[config.mk]
export PLATFORM = ihp-sg13g2
export DESIGN_NAME = trigger_resolution_arbiter
export DESIGN_NICKNAME = d
export VERILOG_FILES = /design/src/rtl/trigger_resolution_arbiter.sv
export SDC_FILE = /design/constraint.sdc
export NUM_CORES = 1
export LEC_CHECK = 0
export BUFFER_PORTS_ARGS = -buffer_cell sg13g2_buf_2
export CORE_MARGIN = 24
export CORE_UTILIZATION = 45
export CTS_CLUSTER_SIZE = 7
export DETAILED_ROUTE_END_ITERATION = 6
export PLACE_DENSITY = 0.7
export SETUP_SLACK_MARGIN = 0.15
export SYNTH_ARGS = -nofsm -noshare
export SYNTH_HDL_FRONTEND = slang
export SYNTH_SLANG_ARGS = --single-unit
[constraint.sdc]
create_clock -name clock -period 3.5 [get_ports clock]
set_clock_uncertainty 0.1 [all_clocks]
set_input_delay 0.7 -clock clock [delete_from_list [all_inputs] [get_ports clock]]
set_output_delay 0.7 -clock clock [all_outputs]
set_load 0.01 [all_outputs]
[src/rtl/trigger_resolution_arbiter.sv]
// Picks one triggered instruction per cycle (fixed lowest-index or round-robin) and holds it for the issue stage.
// Latency: 1 cycle from trigger_states to the registered selection; outputs are purely registered.
// Backpressure: selection holds while issue_ready is low; stall_alarm flags STALL_LIMIT consecutive stalled cycles.
module trigger_resolution_arbiter #(
    parameter int NUM_INSTRUCTIONS = 16,
    parameter int INDEX_WIDTH      = $clog2(NUM_INSTRUCTIONS),
    parameter int STALL_LIMIT      = 8,
    parameter int COUNT_WIDTH      = 16
) (
    input  logic                        clock,
    input  logic                        reset_n,
    input  logic                        mode,
    input  logic                        flush,
    input  logic [NUM_INSTRUCTIONS-1:0] trigger_states,
    input  logic                        issue_ready,
    output logic                        triggered_instruction_valid,
    output logic [INDEX_WIDTH-1:0]      triggered_instruction_index,
    output logic                        stall_alarm,
    output logic [COUNT_WIDTH-1:0]      issue_count
);

    localparam int STALL_WIDTH = $clog2(STALL_LIMIT + 1);
    localparam logic [STALL_WIDTH-1:0] STALL_MAX = STALL_WIDTH'(STALL_LIMIT);

    logic                   valid_q;
    logic [INDEX_WIDTH-1:0] index_q;
    logic [INDEX_WIDTH-1:0] rr_pointer;
    logic [STALL_WIDTH-1:0] stall_cnt;
    logic [COUNT_WIDTH-1:0] issue_count_q;

    logic                   accept;
    logic                   load;
    logic                   any_trigger;
    logic [INDEX_WIDTH-1:0] eff_ptr;
    logic [INDEX_WIDTH-1:0] fixed_sel;
    logic [INDEX_WIDTH-1:0] rr_sel;
    logic [INDEX_WIDTH-1:0] sel;

    assign accept      = valid_q & issue_ready;
    assign load        = ~valid_q | issue_ready;
    assign any_trigger = |trigger_states;

    // The slot just accepted is skipped next time, so the search starts one past it.
    always_comb begin
        eff_ptr = rr_pointer;
        if (accept) begin
            if (int'(index_q) == NUM_INSTRUCTIONS - 1) begin
                eff_ptr = '0;
            end else begin
                eff_ptr = index_q + 1'b1;
            end
        end
    end

    // Scanning downward lets the lowest qualifying index overwrite the others.
    always_comb begin
        fixed_sel = '0;
        for (int i = NUM_INSTRUCTIONS - 1; i >= 0; i--) begin
            logic [INDEX_WIDTH-1:0] ib;
            ib = i[INDEX_WIDTH-1:0];
            if (trigger_states[ib]) begin
                fixed_sel = ib;
            end
        end
    end

    always_comb begin
        rr_sel = '0;
        for (int k = NUM_INSTRUCTIONS - 1; k >= 0; k--) begin
            int                     idx;
            logic [INDEX_WIDTH-1:0] ib;
            idx = int'(eff_ptr) + k;
            if (idx >= NUM_INSTRUCTIONS) begin
                idx = idx - NUM_INSTRUCTIONS;
            end
            ib = idx[INDEX_WIDTH-1:0];
            if (trigger_states[ib]) begin
                rr_sel = ib;
            end
        end
    end

    assign sel = mode ? rr_sel : fixed_sel;

    always_ff @(posedge clock or negedge reset_n) begin
        if (!reset_n) begin
            valid_q       <= 1'b0;
            index_q       <= '0;
            rr_pointer    <= '0;
            stall_cnt     <= '0;
            issue_count_q <= '0;
        end else begin
            if (flush) begin
                valid_q <= 1'b0;
                index_q <= '0;
            end else if (load) begin
                valid_q <= any_trigger;
                index_q <= any_trigger ? sel : '0;
            end

            // A completed handshake counts even when a flush lands in the same cycle.
            if (accept) begin
                rr_pointer    <= eff_ptr;
                issue_count_q <= issue_count_q + 1'b1;
            end

            if (flush || accept || !valid_q) begin
                stall_cnt <= '0;
            end else if (stall_cnt != STALL_MAX) begin
                stall_cnt <= stall_cnt + 1'b1;
            end
        end
    end

    assign triggered_instruction_valid = valid_q;
    assign triggered_instruction_index = index_q;
    assign stall_alarm                 = (stall_cnt == STALL_MAX);
    assign issue_count                 = issue_count_q;

endmodule

==> qor.yml, run 1 <==
clock_network:
  cts_tree: "done"
  clk_path_buf_depth: 2
  cts_buffers: 9
  htree_levels: 3
  post_cts_resized: 0
  clkTransAtPathRegs_ns: 0.04
  ctsHoldBuffers: 0
  cts_setup_buffers: 0
  cts-root-buf: "buf_4"
  numClockSinks: 29
  clk_latency_ns: 0.22
sta:
  worst_slack_ns: 0.5677
  drv_fanout: 0
  rsz0062_at_grt: "false"
  tns_ns: 0
  final.min_clock_period_ns: 2.932
  finalSetupViolations: 0
  worst_pin_slew_ns: 0.3970
  slew_headroom_pct: 84.17
  final-hold-violation-count: 0
  fin_crit_sh_pct: 83.78
  hold_ws_ns: 0.1816
  drv_slew: 0
  fmax_ghz: 0.3410
detailed_routing:
  vias: 4117
  drc: 0
  viasPerCell: 7.339
  drt_first_pass_iters: 5
  wl_per_cell_um: 30.02
  ant_nets: 0
  drt_iter0_drc: 370
  finalWirelength_mm: 16.84
power:
  leakagePower_nw: 562.2
  finalPower_mw: 2.898
  peakVddDrop_mv: 3.846
  power_density_nw_per_um2: 388.8
synthesis:
  synth_area_leader_cell: "dfrbpq_1"
  synth_top_area_share_pct: 19.18
  ys.flop_type: "dfrbpq_1"
  synth-seq-cells: 29
  synth_cells: 517
  synth_common_cells: "nand2_1 (43), o21ai_1 (43), a21oi_1 (34), nand3_1 (33), nor2_1 (32)"
  synth_cell_types: 38
  ys_warn_count: 1
  syn_nets: 538
  synth_area_leaders: "dfrbpq_1 (19%), mux4_1 (13%), buf_8 (6.7%)"
  synth_seq_area_share_pct: 19.18
  syn_area_um2: 7408
  syn_avg_cell_area_um2: 14.33
flow_run:
  cap_violations: 0
placement:
  placed_cell_area_um2: 7307
  io_buffers: 42
  dp_hpwl_mm: 13.76
  finalWeightedCongestion: 0.6009
  dp.cells: 549
  pre_cts_ws_ns: 0.3928
global_route:
  grt_usage_pct: 7.416
  grt_pass1_vias: 4013
  grt_max_degree: 9
  grt_pass1_wl_mm: 26.70
  grt-ovfl-total: 0
  grt_antenna_before_repair: 0
floorplan:
  die_y_um: 176.3
  die_width_um: 176.3
  core_area_um2: 15990
  rows: 33
  dieArea_um2: 31080
  num_io_pins: 43
  tap_cells: 0
  initial_utilization_pct: 46.34
worst_setup_path:
  critPathMaxStageDelay_ns: 0.34
  startpoint_type: "primary input"
  arrival_ns: 2.93
  critical_path_required_ns: 3.50
  critPathKind: "in2reg"
  cp_slowest_cell: "mux4_1"
  critPathCaptureType: "register"
  rrSetupSlack_ns: 0.62
  path_cells: "buf_2 -> nand2_1 -> mux2_1 -> buf_2 -> mux4_1 -> mux4_1 -> nor2_1 -> o21ai_1 -> nor3_1 -> a221oi_1 -> o21ai_1 -> and2_1"
  crit_family: "multiplexers"
  cp_max_fo: 8
  cp_num_buf_inv: 2
layout:
  drive_above_1_share_pct: 12.66
  syn2layout_area_growth_pct: 0.6124
  diodes: 0
  layout.nets: 581
  fin_cells: 561
  post-route-util_pct: 46.62
  fin_area_um2: 7454
min_path:
  worst_hold_path_type: "reg2reg"
run_status:
  status: "finished clean"
==> cell type report <==
cell class	count	area, µm²
clock buffer	9	130.6
clock inverter	3	16.33
fill	993	8533
inverter	34	201.4
multi-input combinational	402	4995
sequential	29	1421
timing repair buffer	84	689.5
==> flip-flops by register name, summed over array words and instances, names as in the netlist <==
signal,cells
issue_count,16
rr_pointer,4
stall_cnt,4
triggered_instruction_index,4
triggered_instruction_valid,1
==> cells by family (layout without fill, tap and decap cells) <==
group	Yosys count	in the layout	synth area share [%]
AND/OR/NAND/NOR	197	197	23.81
AO/OA/AOI/OAI	113	113	15.50
flip-flops	29	29	19.18
buffers and inverters	86	130	13.40
XOR/XNOR	33	33	6.466
multiplexers	59	59	21.65
==> worst reg2reg max path, stage by stage (launching register included) <==
cell and delay [ns]:
dfrbpq_1 0.26, xor2_1 0.38, o21ai_1 0.12, buf_1 0.19
inv_2 0.17, buf_2 0.19, mux4_1 0.23, mux4_1 0.31
nor2_1 0.20, o21ai_1 0.11, nor3_1 0.12, a221oi_1 0.14
o21ai_1 0.14, and2_1 0.11
==> where the power goes <==
group          internal (mW)  total (mW)  switching, mW
combinational          0.937        2.12           1.19
sequential             0.538       0.597         0.0594
clock                 0.0963       0.176         0.0796
==> cells in the final DEF, fill, tap and decap left out, drive strengths merged <==
master and n:
nand3b 3, mux2 33, mux4 26, nor3 24, and2 9, a21oi 34, xnor2 23, a21o 16
xor2 10, inv 37, dfrbpq 29, nand2b 10, a221oi 8, nand4 12, nor2 33, nand2 44
nor4 9, buf 93, a22oi 12, o21ai 43, or2 4, and3 3, nor2b 6, or3 4
nand3 33, or4 3
==> worst paths after layout <==
check | startpoint | to | cells after the start
max in group asynchronous | reset_n | issue_count[13] | 3
max reg2reg | triggered_instruction_index[1] | triggered_instruction_index[2] | 13
min reg2reg | issue_count[15] | issue_count[15] | 1
max | issue_ready | triggered_instruction_index[2] | 12
min in group asynchronous | reset_n | issue_count[1] | 1
min | issue_count[15] | issue_count[15] | 1
==> routing by layer <==
layer	part of all wire (%)	track usage, %	routed length, µm	up-vias
Metal4	6.6	0.3625	1116	4
Metal5	0.12	0	20	-
Metal3	46	11.67	7759	200
Metal2	47	18.42	7945	1929
Metal1	-	-	-	1984
(Power assumes the default switching activity.)
==> run 2: changes to the inputs <==
==> constraint.sdc (replaced) <==
create_clock -name clock -period 2.9 [get_ports clock]
set_clock_uncertainty 0.1 [all_clocks]
set_input_delay 0.58 -clock clock [delete_from_list [all_inputs] [get_ports clock]]
set_output_delay 0.58 -clock clock [all_outputs]
set_load 0.01 [all_outputs]
==> qor.yml, run 2 (synthesis gave the netlist of run 1 again) <==
floorplan:
  rows: 33
  initial_utilization_pct: 46.34
  die_width_um: 176.3
  num_io_pins: 43
  tap_cells: 0
  die_y_um: 176.3
  core_area_um2: 15990
  dieArea_um2: 31080
worst_setup_path:
  cp_num_cells: 15
  critical_path_required_ns: 2.90
  cp_slowest_cell: "mux2_1"
  critPathKind: "in2reg"
  cp_num_buf_inv: 4
  path_cells: "buf_2 -> nand2_2 -> o21ai_1 -> buf_2 -> inv_2 -> buf_8 -> mux4_1 -> mux2_1 -> mux2_1 -> a21o_1 -> a221oi_1 -> nand3b_1 -> a221oi_1 -> o21ai_1 -> and2_1"
  crit_family: "compound AO/OA/AOI/OAI gates"
  r2r_end: "triggered_instruction_index[2]"
  rrSetupSlack_ns: 0.36
  timing.rr.start: "triggered_instruction_index[1]"
  startpoint_type: "primary input"
  cp_max_fo: 8
  critPathMaxStageDelay_ns: 0.20
  critPathCaptureType: "register"
  r2r_cells: 13
  arrival_ns: 2.64
  crit_path_start: "issue_ready"
global_route:
  grt_antenna_before_repair: 0
  grt-ovfl-total: 0
  grt_usage_pct: 7.676
  grt_pass1_vias: 4192
  grt_max_degree: 9
  grt_pass1_wl_mm: 27.83
layout:
  syn2layout_area_growth_pct: 3.306
  diodes: 0
  largest_reg_flops: 16
  multiInputGateArea_um2: 5000
  layout.nets: 598
  layout_common_cells: "buf_1 (50), buf_2 (47), o21ai_1 (43)"
  layout_commonest_cell: "buf_1"
  drive_above_1_share_pct: 13.84
  fillerInstances: 996
  ff_latch_area_um2: 1421
sta:
  drv_slew: 0
  finalSetupViolations: 0
  fin_crit_sh_pct: 91.09
  fmax_ghz: 0.3785
  slew_headroom_pct: 87.87
  worst_slack_ns: 0.2583
  final.min_clock_period_ns: 2.642
  worst_pin_slew_ns: 0.3042
  tns_ns: 0
  drv_fanout: 0
  rsz0062_at_grt: "false"
  final-hold-violation-count: 0
  hold_ws_ns: 0.1804
clock_network:
  clk_path_buf_depth: 2
  cts-root-buf: "buf_4"
  clkTransAtPathRegs_ns: 0.04
  cts_buffers: 9
  clk_latency_ns: 0.21
  htree_levels: 3
  cts_tree: "done"
  ctsHoldBuffers: 0
  numClockSinks: 29
detailed_routing:
  viasPerCell: 7.298
  ant_nets: 0
  wl_metal2_mm: 8.081
  wl_metal4_mm: 1.408
  dr_wl_metal3_mm: 8.051
  drc: 0
  top_layer_used: "Metal5"
  vias: 4218
  drt_iter0_drc: 306
  wl_per_cell_um: 30.35
  drt_first_pass_iters: 4
  finalWirelength_mm: 17.55
placement:
  finalWeightedCongestion: 0.6261
  io_buffers: 42
  dp_hpwl_mm: 14.44
  pre_cts_ws_ns: -0.005078
min_path:
  hold-path-endpoint: "issue_count[15]"
  worst_hold_path_type: "reg2reg"
  min_path_cells: 1
  min_from: "issue_count[15]"
power:
  pwr-share-clk_pct: 6.0
  peakVddDrop_mv: 4.901
  power_density_nw_per_um2: 469.0
  power_switching_share_pct: 45.25
  leakagePower_nw: 552.2
  power_frac_seq_pct: 20.1
  finalPower_mw: 3.589
  combPwrFrac_pct: 73.9
  p_int_mw: 1.965
  power_switching_mw: 1.624
run_status:
  status: "finished clean"
flow_run:
  cap_violations: 0
-- run 2: how the worst max path moves through the flow --
stage | end | slack (ns)
6_report | triggered_instruction_index[2] | 0.26
5_1_grt | triggered_instruction_index[2] | 0.15
4_1_cts | triggered_instruction_index[2] | 0.22
3_5_place_dp | triggered_instruction_index[2] | -0.005
3_3_place_gp | triggered_instruction_index[2] | 0.06
2_1_floorplan | triggered_instruction_index[1] | 0.30
-- run 2: power by group through the flow --
stage | Clock (mW) | Sequential [mW] | Combinational [mW]
floorplan | 0 | 0.705 | 2.20
global placement | 0 | 0.726 | 2.55
detailed placement | 0 | 0.731 | 2.58
CTS | 0.220 | 0.725 | 2.59
global route | 0.239 | 0.737 | 2.86
finish | 0.214 | 0.723 | 2.65
-- run 2: what timing repair did --
item                       CTS  global route
setup buffers                0             0
gates resized for setup      0             3
setup endpoints to repair    0             2
-- run 2: final cells by class --
cell class | instances | share of cell area [%]
inverters | 34 | 2.632
repair buffers | 101 | 11.55
clock inverters | 3 | 0.2134
clock buffers | 9 | 1.707
flip-flops and latches | 29 | 18.56
multi-input cells | 402 | 65.34
-- run 2: per-stage QoR --
stage	std cells	util [%]	instance area (µm²)
2_1_floorplan	517	-	7408
3_3_place_gp	566	46.91	7499
4_1_cts	578	47.83	7646
3_5_place_dp	566	46.91	7499
6_report	578	47.87	7653
5_1_grt	578	47.87	7653
-- run 2: per-layer routing --
| metal | track usage (%) | up-vias |
|---|---|---|
| Metal3 | 11.94 | 223 |
| Metal2 | 18.92 | 1971 |
| Metal5 | 0 | - |
| Metal1 | - | 2022 |
| Metal4 | 0.6961 | 2 |
==> run 3: changes to the inputs <==
--- a/config.mk
+++ b/config.mk
@@ -8,6 +8,7 @@
 export BUFFER_PORTS_ARGS = -buffer_cell sg13g2_buf_2
 export CORE_MARGIN = 24
 export CORE_UTILIZATION = 45
+export CTS_BUF_LIST = sg13g2_buf_8
 export CTS_CLUSTER_SIZE = 7
 export DETAILED_ROUTE_END_ITERATION = 6
 export PLACE_DENSITY = 0.7
==> qor.yml, run 3 (synthesis gave the netlist of run 1 again) <==
run_status:
  status: "finished clean"
detailed_routing:
  wl_per_cell_um: 30.16
  finalWirelength_mm: 17.52
  drt_iter0_drc: 347
  viasPerCell: 7.236
  drc: 0
  drt_first_pass_iters: 4
  vias: 4204
  ant_nets: 0
worst_setup_path:
  cp_max_fo: 8
  arrival_ns: 2.60
  startpoint_type: "primary input"
  critical_path_required_ns: 2.85
  critPathKind: "in2reg"
  critPathCaptureType: "register"
sta:
  hold_ws_ns: 0.1770
  fmax_ghz: 0.3768
  drv_slew: 0
  final.min_clock_period_ns: 2.654
  tns_ns: 0
  rsz0062_at_grt: "false"
  fin_crit_sh_pct: 91.51
  finalSetupViolations: 0
  worst_pin_slew_ns: 0.2999
  slew_headroom_pct: 88.04
  drv_fanout: 0
  worst_slack_ns: 0.2462
  final-hold-violation-count: 0
power:
  pwr-share-clk_pct: 9.3
  power_switching_mw: 1.640
  power_frac_seq_pct: 19.4
  power_switching_share_pct: 43.97
  leakagePower_nw: 549.6
  power_density_nw_per_um2: 480.5
  combPwrFrac_pct: 71.3
  peakVddDrop_mv: 5.432
  p_int_mw: 2.090
flow_run:
  cap_violations: 0
floorplan:
  core_area_um2: 15990
  tap_cells: 0
  rows: 33
  die_y_um: 176.3
  dieArea_um2: 31080
  die_width_um: 176.3
  num_io_pins: 43
  initial_utilization_pct: 46.34
clock_network:
  cts-root-buf: "buf_8"
  cts_buffers: 9
  ctsHoldBuffers: 0
  clkTransAtPathRegs_ns: 0.02
  numClockSinks: 29
  clk_latency_ns: 0.17
  clk_path_buf_depth: 2
  cts_tree: "done"
  htree_levels: 3
global_route:
  grtUsagemetal2_pct: 18.78
  grt_antenna_before_repair: 0
  grt_pass1_vias: 4202
  grt.metal4_usage_pct: 0.6961
  top_usage_layer: "Metal2"
  grt_usage_pct: 7.648
  grt-ovfl-total: 0
  grt_pass1_wl_mm: 27.82
  use_metal3_pct: 11.95
  grt_max_degree: 9
placement:
  placed_cell_area_um2: 7499
  finalWeightedCongestion: 0.6261
  pre_cts_ws_ns: -0.005078
  io_buffers: 42
  dp_hpwl_mm: 14.44
layout:
  fillerInstances: 986
  drive_above_1_share_pct: 13.94
  fin_area_um2: 7764
  layout.nets: 601
  syn2layout_area_growth_pct: 4.800
  largest_reg_flops: 16
  layout_commonest_cell: "buf_1"
  layout_common_cells: "buf_1 (53), buf_2 (46), o21ai_1 (43)"
  post-route-util_pct: 48.56
  diodes: 0
min_path:
  worst_hold_path_type: "reg2reg"
-- run 3: area by class of cell --
class	count	area [µm²]	share of cell area, %
multi-input cells	402	5002	64.43
flip-flops and latches	29	1421	18.30
repair buffers	104	910.8	11.73
clock buffers	9	212.3	2.734
inverters	34	201.4	2.594
clock inverters	3	16.33	0.2103
-- run 3: per-layer routing --
metal	up-vias	routed length, µm
Metal1	2031	-
Metal2	1953	8161
Metal4	8	1363
Metal3	212	7921
Metal5	-	76
-- run 3: stage by stage --
step | cells | total power [mW]
floorplan | 517 | 2.903
global placement | 566 | 3.275
detailed placement | 566 | 3.314
CTS | 578 | 3.672
global route | 581 | 3.988
finish | 581 | 3.731
-- run 3: timing repair --
action                                  CTS  global route
resized for setup                         0             5
setup buffers                             0             3
hold endpoints to repair                  0             0
endpoints found under the setup margin    0             3
-- run 3: power by group through the flow --
| stage | logic (mW) | clock network [mW] | registers (mW) |
|---|---|---|---|
| global placement | 2.55 | 0 | 0.726 |
| floorplan | 2.20 | 0 | 0.705 |
| CTS | 2.59 | 0.353 | 0.727 |
| global route | 2.88 | 0.373 | 0.739 |
| detailed placement | 2.58 | 0 | 0.731 |
| finish | 2.66 | 0.346 | 0.724 |
-- run 3: worst paths after layout --
kind                                                 from                             end  slack, ns  cells past startpoint
max in group asynchronous                         reset_n  triggered_instruction_index[0]       1.70                      3
setup / recovery                              issue_ready  triggered_instruction_index[2]       0.25                     15
min in group asynchronous                         reset_n                  issue_count[0]       0.54                      1
hold / removal                            issue_count[15]                 issue_count[15]       0.18                      1
hold reg to reg                           issue_count[15]                 issue_count[15]       0.18                      1
setup reg to reg           triggered_instruction_index[0]  triggered_instruction_index[2]       0.34                     14
-- run 3: worst max-delay path, stage by stage --
cell,delay (ns)
buf_2,0.09
nand2_2,0.11
o21ai_1,0.13
buf_4,0.16
inv_2,0.11
buf_8,0.12
mux4_1,0.18
mux2_1,0.18
mux2_1,0.20
a21o_1,0.13
a221oi_1,0.16
nand3b_1,0.11
a221oi_1,0.10
o21ai_1,0.14
and2_1,0.12
